### src/rtl/adder_pkg.sv
// Shared types and sizing helpers for the chunked sequential adder.
package adder_pkg;

    typedef enum logic [1:0] {IDLE, RUN, DONE} state_t;

    // Width of the chunk counter; a single-chunk adder still needs one bit.
    function automatic int cnt_w(input int nchunk);
        return (nchunk <= 1) ? 1 : $clog2(nchunk);
    endfunction

endpackage

### src/rtl/chunk_adder.sv
// Combinational CHUNK-bit ripple-carry adder slice with carry-into-MSB tap.
module chunk_adder #(
    parameter int CHUNK = 4
) (
    output logic [CHUNK-1:0] sum,
    output logic             cout,
    output logic             cmsb,
    input  logic [CHUNK-1:0] a,
    input  logic [CHUNK-1:0] b,
    input  logic             cin
);

    logic [CHUNK:0] c;

    assign c[0] = cin;

    for (genvar i = 0; i < CHUNK; i++) begin : g_fa
        assign sum[i]   = a[i] ^ b[i] ^ c[i];
        assign c[i + 1] = (a[i] & b[i]) | (c[i] & (a[i] ^ b[i]));
    end

    assign cout = c[CHUNK];
    assign cmsb = c[CHUNK-1];

endmodule

### src/rtl/seq_chunk_adder.sv
// Multi-cycle adder/subtractor: CHUNK bits per clock through a registered carry,
// valid/ready handshake on both sides, all outputs registered.
module seq_chunk_adder
    import adder_pkg::*;
#(
    parameter int WIDTH = 32,
    parameter int CHUNK = 4
) (
    input  logic             clk,
    input  logic             rst_n,
    input  logic             in_valid,
    output logic             in_ready,
    input  logic [WIDTH-1:0] a,
    input  logic [WIDTH-1:0] b,
    input  logic             cin,
    input  logic             sub,
    output logic             out_valid,
    input  logic             out_ready,
    output logic [WIDTH-1:0] sum,
    output logic             cout,
    output logic             ovf
);

    localparam int NCHUNK = WIDTH / CHUNK;
    localparam int CW     = cnt_w(NCHUNK);

    state_t           state;
    logic [WIDTH-1:0] a_q, b_q, sum_q;
    logic [CW-1:0]    cnt;
    logic             carry, sub_q, cout_q, ovf_q, in_ready_q, out_valid_q;

    logic [CHUNK-1:0] a_k, b_k, s_k;
    logic             c_out, c_msb;

    assign a_k = a_q[int'(cnt)*CHUNK +: CHUNK];
    assign b_k = b_q[int'(cnt)*CHUNK +: CHUNK];

    chunk_adder #(.CHUNK(CHUNK)) u_chunk (
        .sum  (s_k),
        .cout (c_out),
        .cmsb (c_msb),
        .a    (a_k),
        .b    (b_k),
        .cin  (carry)
    );

    always_ff @(posedge clk or negedge rst_n) begin
        if (!rst_n) begin
            state       <= IDLE;
            a_q         <= '0;
            b_q         <= '0;
            sum_q       <= '0;
            cnt         <= '0;
            carry       <= 1'b0;
            sub_q       <= 1'b0;
            cout_q      <= 1'b0;
            ovf_q       <= 1'b0;
            in_ready_q  <= 1'b1;
            out_valid_q <= 1'b0;
        end else begin
            case (state)
                IDLE: if (in_valid) begin
                    // Subtraction is A + ~B + ~borrow, so the datapath only ever adds.
                    a_q        <= a;
                    b_q        <= sub ? ~b : b;
                    carry      <= sub ? ~cin : cin;
                    sub_q      <= sub;
                    cnt        <= '0;
                    in_ready_q <= 1'b0;
                    state      <= RUN;
                end
                RUN: begin
                    sum_q[int'(cnt)*CHUNK +: CHUNK] <= s_k;
                    carry <= c_out;
                    if (cnt == CW'(NCHUNK - 1)) begin
                        cout_q      <= sub_q ? ~c_out : c_out;
                        ovf_q       <= c_msb ^ c_out;
                        out_valid_q <= 1'b1;
                        state       <= DONE;
                    end else begin
                        cnt <= cnt + 1'b1;
                    end
                end
                DONE: if (out_ready) begin
                    out_valid_q <= 1'b0;
                    in_ready_q  <= 1'b1;
                    state       <= IDLE;
                end
                default: state <= IDLE;
            endcase
        end
    end

    assign in_ready  = in_ready_q;
    assign out_valid = out_valid_q;
    assign sum       = sum_q;
    assign cout      = cout_q;
    assign ovf       = ovf_q;

endmodule

### config.mk
export PLATFORM = ihp-sg13g2
export DESIGN_NAME = seq_chunk_adder
export DESIGN_NICKNAME = d
export VERILOG_FILES = /design/src/rtl/adder_pkg.sv /design/src/rtl/chunk_adder.sv /design/src/rtl/seq_chunk_adder.sv
export SDC_FILE = /design/constraint.sdc
export NUM_CORES = 1
export LEC_CHECK = 0
export BUFFER_PORTS_ARGS = -buffer_cell sg13g2_buf_2
export CAP_MARGIN = 20
export CORE_ASPECT_RATIO = 0.7
export CORE_MARGIN = 20
export CORE_UTILIZATION = 51
export DETAILED_ROUTE_END_ITERATION = 10
export PLACE_DENSITY = 0.78
export SLEW_MARGIN = 10
export SYNTH_ARGS = -nofsm -noshare
export SYNTH_HDL_FRONTEND = slang
export SYNTH_SLANG_ARGS = --single-unit
### constraint.sdc
create_clock -name clk -period 1.6 [get_ports clk]
set_input_delay 0.08 -clock clk [delete_from_list [all_inputs] [get_ports clk]]
set_output_delay 0.08 -clock clk [all_outputs]
set_load 0.005 [all_outputs]
==> results of run 1 <==
per-stage QoR:
step,instance area [um2],setup WS (ps)
3_5_place_dp,11700,-121.4
5_1_grt,13690,-161.5
4_1_cts,13460,-28.20
2_1_floorplan,10370,79.02
6_report,13690,-70.75
3_3_place_gp,11700,-49.44
state kept, by name, summed over array words and instances, names as in the netlist:
signal and count:
b_q 32, a_q 32, sub_q 1, state 2, ovf 1, in_ready 1, out_valid 1, sum 32
cout 1, cnt 3, carry 1
worst reg2reg max path, delay by kind of cell (launching register included):
kind,cells,stage delay (ps)
AOI/OAI and AO/OA,1,140
and+or+nand+nor,4,490
muxes,2,430
DFF,1,210
buffers and inverters,3,280
area by class of cell:
class	count	area share, %
flip-flops and latches	107	38.32
multi-input cells	376	33.67
repair buffers	278	22.00
clock buffers	17	5.475
inverters	8	0.3314
clock inverters	5	0.1988
synthesized netlist by cell type:
| cell | instances | area share, % |
|---|---|---|
| dfrbpq_1 | 107 | 51 |
| mux2_1 | 70 | 12 |
| nor2_1 | 48 | 3.4 |
| a21oi_1 | 43 | 3.8 |
| xnor2_1 | 36 | 5.0 |
| buf_1 | 26 | 1.8 |
| nor3_1 | 25 | 2.2 |
| nand2_1 | 23 | 1.6 |
| nand4_1 | 23 | 2.4 |
| o21ai_1 | 23 | 2.0 |
| and2_1 | 16 | 1.4 |
| nand3_1 | 14 | 1.2 |
| a221oi_1 | 12 | 1.7 |
| buf_2 | 11 | 0.96 |
| mux4_1 | 8 | 2.9 |
| inv_1 | 7 | 0.37 |
| nor2b_1 | 7 | 0.61 |
| nand2b_1 | 5 | 0.44 |
| or2_1 | 5 | 0.44 |
| or3_1 | 5 | 0.61 |
| buf_16 | 4 | 1.7 |
| buf_8 | 3 | 0.68 |
| a21o_1 | 2 | 0.24 |
| a22oi_1 | 2 | 0.21 |
| buf_4 | 2 | 0.28 |
| nand3b_1 | 2 | 0.24 |
| nor2b_2 | 2 | 0.24 |
| nor4_1 | 2 | 0.21 |
| or4_1 | 2 | 0.28 |
| inv_2 | 1 | 0.070 |
| xor2_1 | 1 | 0.14 |
kinds of logic (layout without fill, tap and decap cells):
group           count (synthesis)  count (layout)  share of synthesized area (%)
simple gates                  179             179                          15.27
flops                         107             107                          50.53
compound gates                 82              82                          7.906
mux                            78              78                          15.18
buf+inv                        54             308                          5.930
xor+xnor                       37              37                          5.178
per-layer routing:
metal	track usage (%)	up-vias	share of wire, %
Metal5	0	-	0.17
Metal4	0.2754	9	4.5
Metal3	15.31	211	46
Metal2	21.52	2309	49
Metal1	-	2508	-
path summary, 6_finish.rpt:
kind	from	endpoint	slack, ps	depth (start not counted)
max	cnt[2]	sum[18]	-70	10
min	rst_n	sum[6]	8	1
max reg2reg	cnt[2]	sum[18]	-70	10
min reg2reg	sum[7]	sum[7]	280	2
max in group asynchronous	rst_n	b_q[14]	1010	4
min in group clk	b[20]	b_q[20]	10	3
timing repair:
action / CTS / global route
hold buffers: 50 / 0
pin swaps: 13 / 27
endpoints found under the hold margin: 50 / 0
setup endpoints to repair: 27 / 29
setup buffers: 7 / 14
resized for setup: 20 / 23
==> results.md, run 1 <==
* Syn Std Cell Area at 10370 um2
* Vias in the first global route at 5199
* Largest net degree at the start of global routing at 17
* Metal3 Routed Length at 10810 um
* Worst-path maximum fanout at 8
* IO Pins at 106
* Port buffer count at 105
* Layout cell share with drive strength beyond 1 at 23.01%
* Max stage delay on crit path at 250 ps
* Die W at 210.5 um
* Routed via count at 5037
* Metal2 wire length at 11490 um
* Final Hold Violating Endpoints at 0
* DP HPWL at 17670 um
* Core Box Area at 19270 um2
* Area of the multi-input gates at 4609 um2
* Clk pin slew, worst setup/hold paths at 30 ps
* WHS at 8.231 ps
* N_diodes at 0
* RSZ-0062 raised after global routing: yes
* Max cap viols at 0
* Critical path cell sequence: buf_8 -> mux2_1 -> mux4_1 -> and2_1 -> nand2b_2 -> buf_8 -> buf_1 -> nor3_1 -> o21ai_1 -> nand4_1
* Num tapcells at 0
* Congestion Overflow GR at 0
* Area grow syn2layout at 31.96%
* Root buf cell: buf_8
* TritonRoute pass-1 iters at 5
* HP Class: in2async
* DR DRC count at 0
* Clk_skew at 5.422 ps
* Min Tclk post-route at 1671 ps
* Critical path's top delay family: simple AND/OR/NAND/NOR gates
* Max-slew violations at 0
* DR vias/cell at 6.368
* Critical-path top delay cell: mux4_1
* Crit end category: flip-flop
* Initial antenna violation count at 0
* Final worst slack at -70.75 ps
* DR WL/cell at 29.57 um
* Clk buf depth at 2
* CTS Buf Count at 17
* Final-stage net count at 858
* Fillcell total at 806
* Clk sinks at 107
* Outcome: complete, but fails checks
* Failing checks: max-fanout violations, negative setup slack
* WL final at 23390 um
* CTS tree: built
* H-tree lvl count at 4
* Die H at 159.3 um
* Placed Cells at 700
* Die footprint at 33530 um2
* Routed Antenna Nets at 0
* Final core occ at 71.04%
* Worst Path Required at 1780 ps
* Startpoint types: flip-flop
* Worst path arrival time at 1850 ps
* Period utilization at 104.4%
* Critical path class: reg2reg
* Sequential fraction of the synthesis area at 50.53%
* Measured slew at the worst slew-check pin at 408.3 ps
* Post-Synthesis Cells at 537
* Number of DRC markers in iteration 0 at 332
* Register Area at 5245 um2
* Routability cong. at 0.5419
* Most frequent cells in the layout: 123 x buf_2, 105 x dfrbpq_1, 86 x buf_1
* Starting density of the core at 53.83%
* Syn_nets at 607
* Warnings from Yosys at 1
* DR WL Metal4 at 1044 um
* Global-route wire length before repair at 35740 um
* Global-route total usage across every layer at 9.101%
* Layout Cells excl Fill at 791
* Pins over their fanout limit at 1
* TNS Setup at -558.3 ps
* Synth unique cells at 31
* Synth Register Bits at 107
* Worst path bufs/invs at 3
* Worst rel slew slack at 83.72%
* Cell Rows at 30
* Clk Latency, worst-skew pair at 300 ps
* Post-Syn Area per Cell at 19.32 um2
* Most used cell along the critical path: buf_8
* Max frequency at 598.5 MHz
* Commonest non-fill, non-tap cell in the layout: buf_2
* Final setup vio count at 23
Power of run 1 is not shown: default switching activity piles up to over one toggle a cycle in this logic, so the estimate is an artifact.
==> inputs of run 2 (changes only) <==
--- a/config.mk
+++ b/config.mk
@@ -9,9 +9,8 @@
 export CAP_MARGIN = 20
 export CORE_ASPECT_RATIO = 0.7
 export CORE_MARGIN = 20
-export CORE_UTILIZATION = 51
+export CORE_UTILIZATION = 40
 export DETAILED_ROUTE_END_ITERATION = 10
-export PLACE_DENSITY = 0.78
 export SLEW_MARGIN = 10
 export SYNTH_ARGS = -nofsm -noshare
 export SYNTH_HDL_FRONTEND = slang
==> results.md, run 2 (same netlist as run 1, synthesis figures left out) <==
* IO Pins at 106 (unchanged)
* H-tree lvl count at 4 (unchanged)
* Max frequency at 593.3 MHz (-0.88%)
* Die H at 174.7 um (+9.7%)
* Critical-path top delay cell: mux4_1
* Clk buf depth at 2 (unchanged)
* Worst rel slew slack at 83.61% (-0.10 points)
* Routed via count at 4930 (-2.1%)
* Measured slew at the worst slew-check pin at 410.8 ps (+2.572 ps)
* Congestion Overflow GR at 0 (unchanged)
* Port buffer count at 105 (unchanged)
* DR DRC count at 0 (unchanged)
* Most used cell along the critical path: buf_8
* WL final at 23660 um (+1.1%)
* TNS Setup at -326.8 ps (+231.5 ps)
* Final Hold Violating Endpoints at 0 (unchanged)
* Routed Antenna Nets at 0 (unchanged)
* Num tapcells at 0 (unchanged)
* Global-route total usage across every layer at 7.614% (-1.5 points)
* HP Class: in2reg
* Crit end category: flip-flop
* Layout cell share with drive strength beyond 1 at 22.97% (-0.039 points)
* Die footprint at 40620 um2 (+21%)
* CTS tree: built
* Clk pin slew, worst setup/hold paths at 30 ps (about the same)
* N_diodes at 0 (unchanged)
* Min-Delay Startpoint: b[27]
* Starting density of the core at 42.04% (-12 points)
* Failing checks: max-fanout violations, negative setup slack
* Largest net degree at the start of global routing at 17 (unchanged)
* DR vias/cell at 6.256 (-1.8%)
* Clk_skew at 4.361 ps (-1.061 ps)
* Min Tclk post-route at 1686 ps (+14.82 ps)
* Worst Path Required at 1750 ps (-30 ps)
* Final-stage net count at 855 (-0.35%)
* CTS Buf Count at 17 (unchanged)
* Outcome: complete, but fails checks
* Fillcell total at 1284 (+59%)
* FF-to-FF Start: cnt[2]
* Clk sinks at 107 (unchanged)
* Number of DRC markers in iteration 0 at 180 (-46%)
* Routability cong. at 0.5195 (-4.1%)
* Die W at 232.5 um (+10%)
* CP startpoint: cnt[2]
* Clk Latency, worst-skew pair at 300 ps (about the same)
* Critical path's top delay family: simple AND/OR/NAND/NOR gates
* Max stage delay on crit path at 230 ps (-20 ps)
* Worst path bufs/invs at 3 (unchanged)
* Final setup vio count at 10 (-57%)
* DR WL/cell at 30.02 um (+1.5%)
* Global-route wire length before repair at 36090 um (+0.99%)
* Pins over their fanout limit at 1 (unchanged)
* TritonRoute pass-1 iters at 4 (-1)
* Period utilization at 105.3% (+0.93 points)
* Initial antenna violation count at 0 (unchanged)
* Critical path cell sequence: buf_8 -> mux2_1 -> mux4_1 -> and2_1 -> nand2b_2 -> buf_8 -> buf_8 -> a221oi_1 -> nand4_1
* Worst path arrival time at 1830 ps (-20 ps)
* Most frequent cells in the layout: 118 x buf_2, 105 x dfrbpq_1, 80 x buf_1
* RSZ-0062 raised after global routing: yes
* Critical path class: reg2reg
* DP HPWL at 18180 um (+2.9%)
* Vias in the first global route at 5223 (+0.46%)
* Area grow syn2layout at 33.13%
* Root buf cell: buf_8
* Final worst slack at -85.57 ps (-14.82 ps)
* Core Box Area at 24680 um2 (+28%)
* Final Cell Area at 13810 um2 (+0.89%)
* Max-slew violations at 0 (unchanged)
* Cell Rows at 34 (+13%)
* Worst-path maximum fanout at 8 (unchanged)
* Placed Area at 11830 um2 (+1.1%)
* Commonest non-fill, non-tap cell in the layout: buf_2
* Startpoint types: flip-flop
* Max cap viols at 0 (unchanged)
## run 2: changes by cell type in the layout (fill, tap and decap cells not counted), moves of 2 or more
cell,previous run,this run
nor3_1,20,24
buf_16,18,20
buf_8,14,22
buf_1,86,80
nor3_2,5,1
buf_2,123,118
## run 2: final cells by class
| class | count | area (um2) | share of cell area, % |
|---|---|---|---|
| Inverter | 8 | 45.36 | 0.3285 |
| Clock buffer | 17 | 749.3 | 5.426 |
| Sequential cell | 107 | 5245 | 37.98 |
| Clock inverter | 5 | 27.22 | 0.1971 |
| Multi-Input combinational cell | 376 | 4570 | 33.10 |
| Timing Repair Buffer | 275 | 3172 | 22.97 |
## run 2: final timing paths
path | end | slack (ps) | cells after the start
max in group asynchronous | sum[21] | 1010 | 3
hold / removal | b_q[27] | 5 | 3
hold reg to reg | sum[3] | 280 | 2
setup reg to reg | sum[2] | -90 | 9
min in group asynchronous | sum[11] | 20 | 1
setup / recovery | sum[2] | -90 | 9
## run 2: per-layer routing
layer	wire length, um	vias to the layer above	GRT usage, %
Metal1	-	2492	-
Metal2	11350	2309	17.02
Metal3	11470	122	13.65
Metal4	780	7	0.1289
Metal5	61	-	0
## run 2: worst reg2reg max path: stages (launching register included)
cell and delay [ps]:
dfrbpq_2 220, buf_8 100, mux2_1 170, mux4_1 230, and2_1 110, nand2b_2 160, buf_8 120, buf_8 80
a221oi_1 170, nand4_1 180
## run 2: what timing repair did
item,4_1_cts,5_1_grt
hold buffers,48,1
setup buffers,10,10
resized for setup,12,35
setup endpoints to repair,18,35
gates cloned,0,0
pin swaps,9,36
endpoints found under the hold margin,48,1
## run 2: stage by stage
| stage | setup WS, ps | utilization (%) | cells | hold slack, ps |
|---|---|---|---|---|
| global route | -132.1 | 55.96 | 788 | 0.6728 |
| CTS | -4.547 | 54.59 | 779 | 0.7337 |
| detailed placement | -84.97 | 47.93 | 700 | 242.3 |
| finish | -85.57 | 55.96 | 788 | 5.035 |
| global placement | -11.80 | 47.93 | 700 | 243.3 |
| floorplan | 79.02 | - | 537 | 161.5 |
Power of run 2 is left out for the same reason.
==> inputs of run 3 (changes only) <==
--- a/config.mk
+++ b/config.mk
@@ -7,10 +7,13 @@
 export LEC_CHECK = 0
 export BUFFER_PORTS_ARGS = -buffer_cell sg13g2_buf_2
 export CAP_MARGIN = 20
+export CELL_PAD_IN_SITES_DETAIL_PLACEMENT = 0
+export CELL_PAD_IN_SITES_GLOBAL_PLACEMENT = 1
 export CORE_ASPECT_RATIO = 0.7
 export CORE_MARGIN = 20
 export CORE_UTILIZATION = 40
 export DETAILED_ROUTE_END_ITERATION = 10
+export PLACE_DENSITY_LB_ADDON = 0.1
 export SLEW_MARGIN = 10
 export SYNTH_ARGS = -nofsm -noshare
 export SYNTH_HDL_FRONTEND = slang
==> results.md, run 3 (same netlist as run 1, synthesis figures left out) <==
* Outcome: complete, but fails checks
* Failing checks: max-fanout violations
* Startpoint types: flip-flop
* Final worst slack at 24.86 ps (+110.4 ps)
* FF-to-FF Start: cnt[2]
* TNS Setup at 0 ps (+326.8 ps)
* DR vias/cell at 6.020 (-3.8%)
* H-tree lvl count at 4 (unchanged)
* Root buf cell: buf_8
* Worst path arrival time at 1730 ps (-100 ps)
* Num tapcells at 0 (unchanged)
* Final core occ at 55.59% (-0.38 points)
* Pins over their fanout limit at 1 (unchanged)
* Number of DRC markers in iteration 0 at 220 (+22%)
* Area of the multi-input gates at 4554 um2 (-0.36%)
* Core Box Area at 24680 um2 (unchanged)
* Die W at 232.5 um (unchanged)
* Clk pin slew, worst setup/hold paths at 30 ps (about the same)
* Max frequency at 634.9 MHz (+7.0%)
* Final setup vio count at 0 (-10)
* Worst R2R Setup Slack at 20 ps (+110 ps)
* Worst Path Required at 1760 ps (about the same)
* Starting density of the core at 42.04% (unchanged)
* Initial antenna violation count at 0 (unchanged)
* RSZ-0062 raised after global routing: yes
* Port buffer count at 105 (unchanged)
* Measured slew at the worst slew-check pin at 316.9 ps (-93.99 ps)
* HP Class: in2reg
* Register Area at 5245 um2 (unchanged)
* DR WL/cell at 29.53 um (-1.6%)
* Routed via count at 4768 (-3.3%)
* Min-Delay Endpoint: b_q[12]
* Worst rel slew slack at 87.36% (+3.7 points)
* Min-Delay Startpoint: b[12]
* Critical-path top delay cell: mux4_1
* WL final at 23390 um (-1.1%)
* Worst-path maximum fanout at 8 (unchanged)
* Area grow syn2layout at 32.24%
* Crit end category: flip-flop
* N_diodes at 0 (unchanged)
* Cell Rows at 34 (unchanged)
* Congestion Overflow GR at 0 (unchanged)
* Largest net degree at the start of global routing at 17 (unchanged)
* Clk_skew at 9.993 ps (+5.633 ps)
* Die H at 174.7 um (unchanged)
* Global-route total usage across every layer at 7.777% (+0.16 points)
* CTS Buf Count at 17 (unchanged)
* Vias in the first global route at 5399 (+3.4%)
* Routability cong. at 0.5160 (-0.67%)
* DP HPWL at 18180 um (about the same)
* IO Pins at 106 (unchanged)
* Fillcell total at 1297 (+1.0%)
* Placed Cells at 709 (+1.3%)
* Final-stage net count at 859 (+0.47%)
* Commonest non-fill, non-tap cell in the layout: buf_2
* Most used cell along the critical path: buf_8
* Layout Cells excl Fill at 792 (+0.51%)
* Clk Latency, worst-skew pair at 300 ps (about the same)
* Critical path cell sequence: buf_8 -> mux2_1 -> mux4_1 -> or2_1 -> nand2b_1 -> buf_8 -> buf_8 -> nor3_1 -> o21ai_1 -> nand4_1
* DR DRC count at 0 (unchanged)
* Max-slew violations at 0 (unchanged)
* Min Tclk post-route at 1575 ps (-110.4 ps)
* TritonRoute pass-1 iters at 5 (+1)
* Die footprint at 40620 um2 (unchanged)
* Layout cell share with drive strength beyond 1 at 22.22% (-0.75 points)
* Pre-CTS WS at -77.74 ps (+7.223 ps)
* Max cap viols at 0 (unchanged)
* Max stage delay on crit path at 220 ps (about the same)
* R2R depth at 10 (+1)
* Clk sinks at 107 (unchanged)
* Global-route wire length before repair at 36420 um (+0.92%)
* Clk buf depth at 2 (unchanged)
* Critical path class: reg2reg
* Final Hold Violating Endpoints at 0 (unchanged)
* Routed Antenna Nets at 0 (unchanged)
* Most frequent cells in the layout: 126 x buf_2, 105 x dfrbpq_1, 76 x buf_1
* WHS Path Cells at 3 (unchanged)
* Period utilization at 98.45% (-6.9 points)
* FF-to-FF End: sum[6]
* CTS tree: built
run 3: what timing repair did:
action | in CTS | in global routing
pin swaps | 4 | 29
endpoints found under the hold margin | 57 | 0
hold buffers | 57 | 0
endpoints found under the setup margin | 24 | 26
setup buffers | 0 | 4
gates resized for setup | 5 | 30
run 3: metrics by stage:
stage / cell area (um2) / hold WS [ps]
floorplan: 10370 / 161.5
global placement: 11750 / 239.5
detailed placement: 11750 / 237.6
CTS: 13480 / 1.879
global route: 13720 / 7.710
finish: 13720 / 15.36
run 3: final cells by class:
cell class | instances | area share [%]
clock inverters | 5 | 0.1984
multi-input cells | 376 | 33.20
inverters | 8 | 0.3307
flip-flops and latches | 107 | 38.24
clock buffers | 17 | 5.463
repair buffers | 279 | 22.57
run 3: critical path, delay by kind of cell, from the launching register on:
family	cells	cell delay [ps]
AND/OR/NAND/NOR	4	410
multiplexers	2	380
buffers and inverters	3	310
AO/OA/AOI/OAI	1	140
flip-flops	1	210
run 3: worst max-delay path by stage:
stage | to | start | cells past startpoint | slack, ps
after floorplan | sum[27] | cnt[2] | 11 | 80
after global placement | carry | cnt[2] | 8 | -30
after detailed placement | sum[30] | cnt[1] | 10 | -80
after CTS | sum[10] | cnt[2] | 10 | 2
after global routing | sum[7] | cnt[2] | 9 | -90
final | sum[6] | cnt[2] | 10 | 20
run 3: per-layer routing:
layer | global-route usage, % | routed length [um] | part of all wire, % | up-vias
Metal4 | 0.1504 | 337 | 1.4 | 0
Metal1 | - | - | - | 2509
Metal5 | 0 | 0 | 0 | -
Metal2 | 16.75 | 11010 | 47 | 2201
Metal3 | 14.42 | 12050 | 51 | 58
Power of run 3 is left out for the same reason.
